## src/rtl/pcie_dllp_rx.sv

```systemverilog
// DLLP receive path: link_up-gated input register, CRC-16 check and type decode, output FIFO, VC0 FC-init FSM.
// Latency 2 cycles from dllp_valid to out_valid (empty FIFO); out_ready backpressure, good DLLPs dropped and counted when the FIFO is full.
module pcie_dllp_rx #(
    parameter int DATA_WIDTH = 128,
    parameter int FIFO_DEPTH = 4
) (
    input  logic                  clk,
    input  logic                  rst_n,
    input  logic                  link_up,
    input  logic [DATA_WIDTH-1:0] dllp_in,
    input  logic                  dllp_valid,
    output logic                  out_valid,
    input  logic                  out_ready,
    output logic [2:0]            out_kind,
    output logic [11:0]           out_seq,
    output logic [1:0]            out_fc_type,
    output logic [2:0]            out_vc,
    output logic [7:0]            out_hdr_fc,
    output logic [11:0]           out_data_fc,
    output logic                  fc_init_done,
    output logic [15:0]           crc_err_cnt,
    output logic [15:0]           drop_cnt
);
    localparam int PW = (FIFO_DEPTH > 1) ? $clog2(FIFO_DEPTH) : 1;

    localparam logic [2:0] K_ACK     = 3'd0;
    localparam logic [2:0] K_NAK     = 3'd1;
    localparam logic [2:0] K_INITFC1 = 3'd2;
    localparam logic [2:0] K_INITFC2 = 3'd3;
    localparam logic [2:0] K_UPDFC   = 3'd4;
    localparam logic [2:0] K_PM      = 3'd5;
    localparam logic [2:0] K_VENDOR  = 3'd6;

    typedef struct packed {
        logic [2:0]  kind;
        logic [11:0] seq;
        logic [1:0]  fc_type;
        logic [2:0]  vc;
        logic [7:0]  hdr_fc;
        logic [11:0] data_fc;
    } ent_t;

    typedef enum logic [1:0] {
        FC_INIT1 = 2'd0,
        FC_INIT2 = 2'd1,
        FC_DONE  = 2'd2
    } fc_state_t;

    // Bits processed byte 0 first, LSB first; the inverted remainder is bit-reversed into bytes 6-7.
    function automatic logic [15:0] dllp_crc(input logic [47:0] m);
        logic [15:0] c;
        logic [15:0] r;
        logic        fb;
        c = 16'hFFFF;
        for (int i = 0; i < 48; i++) begin
            fb = c[15] ^ m[i];
            c  = {c[14:0], 1'b0} ^ (fb ? 16'h100B : 16'h0000);
        end
        c = ~c;
        for (int k = 0; k < 16; k++) begin
            r[k] = c[15-k];
        end
        return r;
    endfunction

    logic            r_s1_vld;
    logic [63:0]     r_s1_dat;
    ent_t            r_mem [FIFO_DEPTH];
    logic [PW-1:0]   r_wr_ptr;
    logic [PW-1:0]   r_rd_ptr;
    logic [PW:0]     r_cnt;
    logic [15:0]     r_crc_err_cnt;
    logic [15:0]     r_drop_cnt;
    logic [2:0]      r_flags;
    fc_state_t       r_fc_state;
    fc_state_t       w_fc_nxt;

    logic            w_s2_vld;
    logic            w_crc_ok;
    logic            w_known;
    logic            w_good;
    logic            w_full;
    logic            w_pop;
    logic            w_push;
    logic            w_drop;
    logic            w_crc_bad;
    logic            w_fc_vc0;
    logic [2:0]      w_flags_set;
    logic [7:0]      w_t;
    ent_t            w_ent;
    ent_t            w_head;

    generate
        if (DATA_WIDTH > 64) begin : g_upper
            logic w_unused;
            assign w_unused = ^dllp_in[DATA_WIDTH-1:64];
        end
    endgenerate

    always_ff @(posedge clk or negedge rst_n) begin
        if (!rst_n) begin
            r_s1_vld <= 1'b0;
            r_s1_dat <= '0;
        end else begin
            r_s1_vld <= dllp_valid & link_up;
            if (dllp_valid && link_up) begin
                r_s1_dat <= dllp_in[63:0];
            end
        end
    end

    assign w_s2_vld = r_s1_vld & link_up;
    assign w_crc_ok = (dllp_crc(r_s1_dat[47:0]) == r_s1_dat[63:48]);
    assign w_t      = r_s1_dat[7:0];

    always_comb begin
        w_ent   = '0;
        w_known = 1'b0;
        case (w_t)
            8'h00, 8'h10: begin
                w_known    = 1'b1;
                w_ent.kind = w_t[4] ? K_NAK : K_ACK;
                w_ent.seq  = {r_s1_dat[19:16], r_s1_dat[31:24]};
            end
            8'h20, 8'h21, 8'h23, 8'h24: begin
                w_known    = 1'b1;
                w_ent.kind = K_PM;
            end
            8'h30: begin
                w_known    = 1'b1;
                w_ent.kind = K_VENDOR;
            end
            default: begin
                if (w_t[7:6] != 2'b00 && w_t[5:4] != 2'b11 && !w_t[3]) begin
                    w_known       = 1'b1;
                    w_ent.kind    = (w_t[7:6] == 2'b01) ? K_INITFC1 :
                                    (w_t[7:6] == 2'b11) ? K_INITFC2 : K_UPDFC;
                    w_ent.fc_type = w_t[5:4];
                    w_ent.vc      = w_t[2:0];
                    w_ent.hdr_fc  = {r_s1_dat[13:8], r_s1_dat[23:22]};
                    w_ent.data_fc = {r_s1_dat[19:16], r_s1_dat[31:24]};
                end
            end
        endcase
    end

    assign w_good    = w_s2_vld & w_crc_ok & w_known;
    assign w_crc_bad = w_s2_vld & ~w_crc_ok;
    assign w_full    = (r_cnt == (PW+1)'(FIFO_DEPTH));
    assign w_pop     = out_valid & out_ready;
    assign w_push    = w_good & (~w_full | w_pop);
    assign w_drop    = (w_s2_vld & w_crc_ok & ~w_known) | (w_good & w_full & ~w_pop);

    always_ff @(posedge clk) begin
        if (w_push && link_up) begin
            r_mem[r_wr_ptr] <= w_ent;
        end
    end

    always_ff @(posedge clk or negedge rst_n) begin
        if (!rst_n) begin
            r_wr_ptr <= '0;
            r_rd_ptr <= '0;
            r_cnt    <= '0;
        end else if (!link_up) begin
            r_wr_ptr <= '0;
            r_rd_ptr <= '0;
            r_cnt    <= '0;
        end else begin
            if (w_push) begin
                r_wr_ptr <= r_wr_ptr + 1'b1;
            end
            if (w_pop) begin
                r_rd_ptr <= r_rd_ptr + 1'b1;
            end
            case ({w_push, w_pop})
                2'b10:   r_cnt <= r_cnt + 1'b1;
                2'b01:   r_cnt <= r_cnt - 1'b1;
                default: r_cnt <= r_cnt;
            endcase
        end
    end

    always_ff @(posedge clk or negedge rst_n) begin
        if (!rst_n) begin
            r_crc_err_cnt <= '0;
            r_drop_cnt    <= '0;
        end else begin
            if (w_crc_bad && r_crc_err_cnt != 16'hFFFF) begin
                r_crc_err_cnt <= r_crc_err_cnt + 16'd1;
            end
            if (w_drop && r_drop_cnt != 16'hFFFF) begin
                r_drop_cnt <= r_drop_cnt + 16'd1;
            end
        end
    end

    // FC progress follows every good DLLP, including ones the full FIFO had to drop.
    assign w_fc_vc0    = w_good & (w_ent.vc == 3'd0);
    assign w_flags_set = (w_fc_vc0 && w_ent.kind == K_INITFC1) ? (3'b001 << w_ent.fc_type) : 3'b000;

    always_ff @(posedge clk or negedge rst_n) begin
        if (!rst_n) begin
            r_fc_state <= FC_INIT1;
        end else begin
            r_fc_state <= w_fc_nxt;
        end
    end

    always_comb begin
        w_fc_nxt = r_fc_state;
        if (!link_up) begin
            w_fc_nxt = FC_INIT1;
        end else begin
            case (r_fc_state)
                FC_INIT1: if (&(r_flags | w_flags_set)) w_fc_nxt = FC_INIT2;
                FC_INIT2: if (w_fc_vc0 && (w_ent.kind == K_INITFC2 || w_ent.kind == K_UPDFC)) w_fc_nxt = FC_DONE;
                FC_DONE:  w_fc_nxt = FC_DONE;
                default:  w_fc_nxt = FC_INIT1;
            endcase
        end
    end

    always_comb begin
        fc_init_done = (r_fc_state == FC_DONE);
    end

    always_ff @(posedge clk or negedge rst_n) begin
        if (!rst_n) begin
            r_flags <= '0;
        end else if (!link_up || r_fc_state != FC_INIT1 || w_fc_nxt != FC_INIT1) begin
            r_flags <= '0;
        end else begin
            r_flags <= r_flags | w_flags_set;
        end
    end

    assign out_valid   = (r_cnt != '0);
    assign w_head      = out_valid ? r_mem[r_rd_ptr] : '0;
    assign out_kind    = w_head.kind;
    assign out_seq     = w_head.seq;
    assign out_fc_type = w_head.fc_type;
    assign out_vc      = w_head.vc;
    assign out_hdr_fc  = w_head.hdr_fc;
    assign out_data_fc = w_head.data_fc;
    assign crc_err_cnt = r_crc_err_cnt;
    assign drop_cnt    = r_drop_cnt;

endmodule
```

## config.mk

```make
export PLATFORM = asap7
export DESIGN_NAME = pcie_dllp_rx
export DESIGN_NICKNAME = d
export VERILOG_FILES = /design/src/rtl/pcie_dllp_rx.sv
export SDC_FILE = /design/constraint.sdc
export NUM_CORES = 1
export LEC_CHECK = 0
export ABC_AREA = 1
export BUFFER_PORTS_ARGS = -buffer_cell BUFx3_ASAP7_75t_R
export CAP_MARGIN = 20
export CORE_UTILIZATION = 55
export CORNER = TC
export DETAILED_ROUTE_END_ITERATION = 16
export HOLD_SLACK_MARGIN = 12.0
export PLACE_DENSITY = 0.8
export SYNTH_ARGS = -nofsm -noshare
export SYNTH_HDL_FRONTEND = slang
export SYNTH_SLANG_ARGS = --single-unit
```

## constraint.sdc

```tcl
# times in ps, capacitances in fF
create_clock -name clk -period 700 [get_ports clk]
set_input_delay 175 -clock clk [delete_from_list [all_inputs] [get_ports clk]]
set_output_delay 175 -clock clk [all_outputs]
set_load 1 [all_outputs]
```

==> impl_metrics.json <==
{
  "drive_above_1_share": 0.338,
  "design.die.area_um2": 563,
  "vias_per_cell": 7.34,
  "worst_pin_slew_ps": 296,
  "synthArstFlopShare": 0.405,
  "critPathMaxStageDelay_ps": 75,
  "setup_violations": 202,
  "fmax_mhz": 1240,
  "drtAntennaViolNets": 0,
  "initial_utilization": 0.554,
  "area_delta_synth_final_pct": 25.0,
  "violations": "setup timing",
  "final_cell_area_um2": 325,
  "rsz0062_at_grt": "yes",
  "diodes": 0,
  "post-route-period-util": 1.15,
  "slowest_stage": "DFFASRHQNx1",
  "clock_tree.buffer_depth": 3,
  "synth-seq-cells": 269,
  "clkSinkCount": 269,
  "cp-end-kind": "register",
  "gp_congestion": 0.587,
  "drv_cap": 0,
  "grt_max_degree": 83,
  "h-tree-depth": 1,
  "cts_hold_buf": 0,
  "io_pins": 207,
  "status": "finished, violations left",
  "drc": 0,
  "synthFlopType": "DFFHQNx1",
  "grt_pass1_vias": 18400,
  "dp_hpwl_um": 4160,
  "wl_m4_um": 816,
  "place_area_um2": 296,
  "grt_overflow": 0,
  "die_h_um": 23.7,
  "first_pass_iters": 4,
  "wl_m3_um": 3210,
  "crit_path_start_kind": "register",
  "critical_path_class": "register to register",
  "syn_avg_cell_area_um2": 0.128,
  "fin_ws_ps": -105,
  "vias": 19900,
  "grt_usage": 0.126,
  "path_max_fanout": 7,
  "finalHoldViolCount": 0,
  "cts-buffers-inserted": 16,
  "yosys_warnings": 1,
  "syn_inst": 2037,
  "worstPathRequired_ps": 771,
  "drtIter0Drc": 371,
  "cts_tree": "built",
  "maxSlewViolCount": 0,
  "cts_root_buf": "BUFx8",
  "min_period_ps": 805,
  "critPathArrivalTime_ps": 876,
  "wl_m2_um": 2050,
  "wl_per_cell_um": 2.29,
  "wl_um": 6230,
  "rows": 80,
  "clock_skew_ps": 9.05,
  "nets": 2679,
  "dieWidth_um": 23.7,
  "path_clk_slew_ps": 17,
  "ys_seq_area_frac": 0.339,
  "grt_pass1_wl_um": 9310,
  "portBuffers": 142,
  "final.fill_count": 2155,
  "synth_cell_types": 33,
  "hp-class": "register to register",
  "max_slew_margin": 0.0750,
  "clk_latency_ps": 89,
  "core_area_um2": 469,
  "netlist_area_um2": 260
}
-- metrics by stage --
stage               TNS, ps   util  hold slack, ps  setup WS (ps)  std cells
floorplan            -14805      -            56.4          -85.3       2145
global placement     -16054  0.632            57.6          -93.3       2583
detailed placement   -17645  0.632            58.5           -103       2583
CTS                  -16905  0.674            58.1          -96.2       2675
global route         -23159  0.693            60.7           -127       2715
finish               -19108  0.693            57.8           -105       2715
-- Yosys cell counts (24+ instances only) --
library cell  count  area [um2]
AND2x2           34        2.97
DFFHQNx1        160        46.7
AO21x1          360        31.5
OA21x2           51        5.21
AOI21x1         161        18.8
BUFx2            71        5.18
NOR2x1          247        21.6
DFFASRHQNx1     109        41.3
BUFx3            24        2.10
NAND2x1         161        14.1
OAI21x1         197        23.0
INVx1           206        9.01
XOR2x2          136        21.8
XNOR2x2          27        4.33
-- cell type report --
class                           count  area (um2)  share of cell area
Clock buffer                       21        5.69              0.0175
Clock inverter                      6       0.802             0.00247
Inverter                          208        9.30              0.0286
Multi-Input combinational cell   1452         158               0.485
Sequential cell                   269        88.0               0.271
Tap cell                          160        4.67              0.0144
Tie cell                          109        4.77              0.0147
Timing Repair Buffer              490        53.9               0.166
-- final timing paths --
check / from / to / slack (ps) / cells after the start
max: r_s1_dat[0]$_DFFE_PN0P_ / r_mem[0][3]$_DFFE_PP_ / -105 / 29
min: drop_cnt[4]$_DFFE_PN0P_ / drop_cnt[4]$_DFFE_PN0P_ / 58 / 1
max reg2reg: r_s1_dat[0]$_DFFE_PN0P_ / r_mem[0][3]$_DFFE_PP_ / -105 / 29
min reg2reg: drop_cnt[4]$_DFFE_PN0P_ / drop_cnt[4]$_DFFE_PN0P_ / 58 / 1
max in group asynchronous: rst_n / r_s1_vld$_DFF_PN0_ / 440 / 2
min in group asynchronous: rst_n / crc_err_cnt[10]$_DFFE_PN0P_ / 98 / 1
-- per-layer routing --
metal / up-vias / share of wire / global-route usage
M7: - / 0 / 0
M6: 0 / 0 / 0
M5: 0 / 0.024 / 0.0200
M4: 139 / 0.13 / 0.0290
M3: 1363 / 0.52 / 0.274
M2: 10900 / 0.33 / 0.290
M1: 7545 / - / -
-- placed cells by master (no fill, tap or decap), drive strengths merged, types with 136 or more instances in the layout --
cell / count
AO21: 360
AOI21: 161
BUF: 511
DFFHQN: 160
INV: 213
NAND2: 168
NOR2: 255
OAI21: 197
XOR2: 136
-- critical path, delay by kind of cell (launching register included) --
kind                   cells  cell delay (ps)
flip-flops                 1               75
AND/OR/NAND/NOR           12              230
buffers and inverters      6              126
AO/OA/AOI/OAI              5               70
XOR/XNOR                   6              271
-- registers in the layout, indices dropped and copies added (netlist names) --
register and count:
r_rd_ptr 2, r_flags 3, r_s1_dat 64, r_s1_vld 1, r_cnt 3, r_fc_state 2
drop_cnt 16, r_mem 160, r_wr_ptr 2, crc_err_cnt 16
-- kinds of logic after synthesis --
kind of cell / Yosys count / synth area share
xor gates and xnor gates: 164 / 0.101
buffers and inverters: 317 / 0.0724
and+or+nand+nor: 516 / 0.185
DFF: 269 / 0.339
other: 1 / 0.000168
AOI/OAI and AO/OA: 770 / 0.302
-- what timing repair did --
item / CTS / global route
cloned: 25 / 11
pin swaps: 57 / 95
endpoints found under the setup margin: 202 / 202
setup buffers: 40 / 35
gates resized for setup: 123 / 99
Power is not shown: default switching activity piles up to over one toggle a cycle in this logic, so the estimate is an artifact.
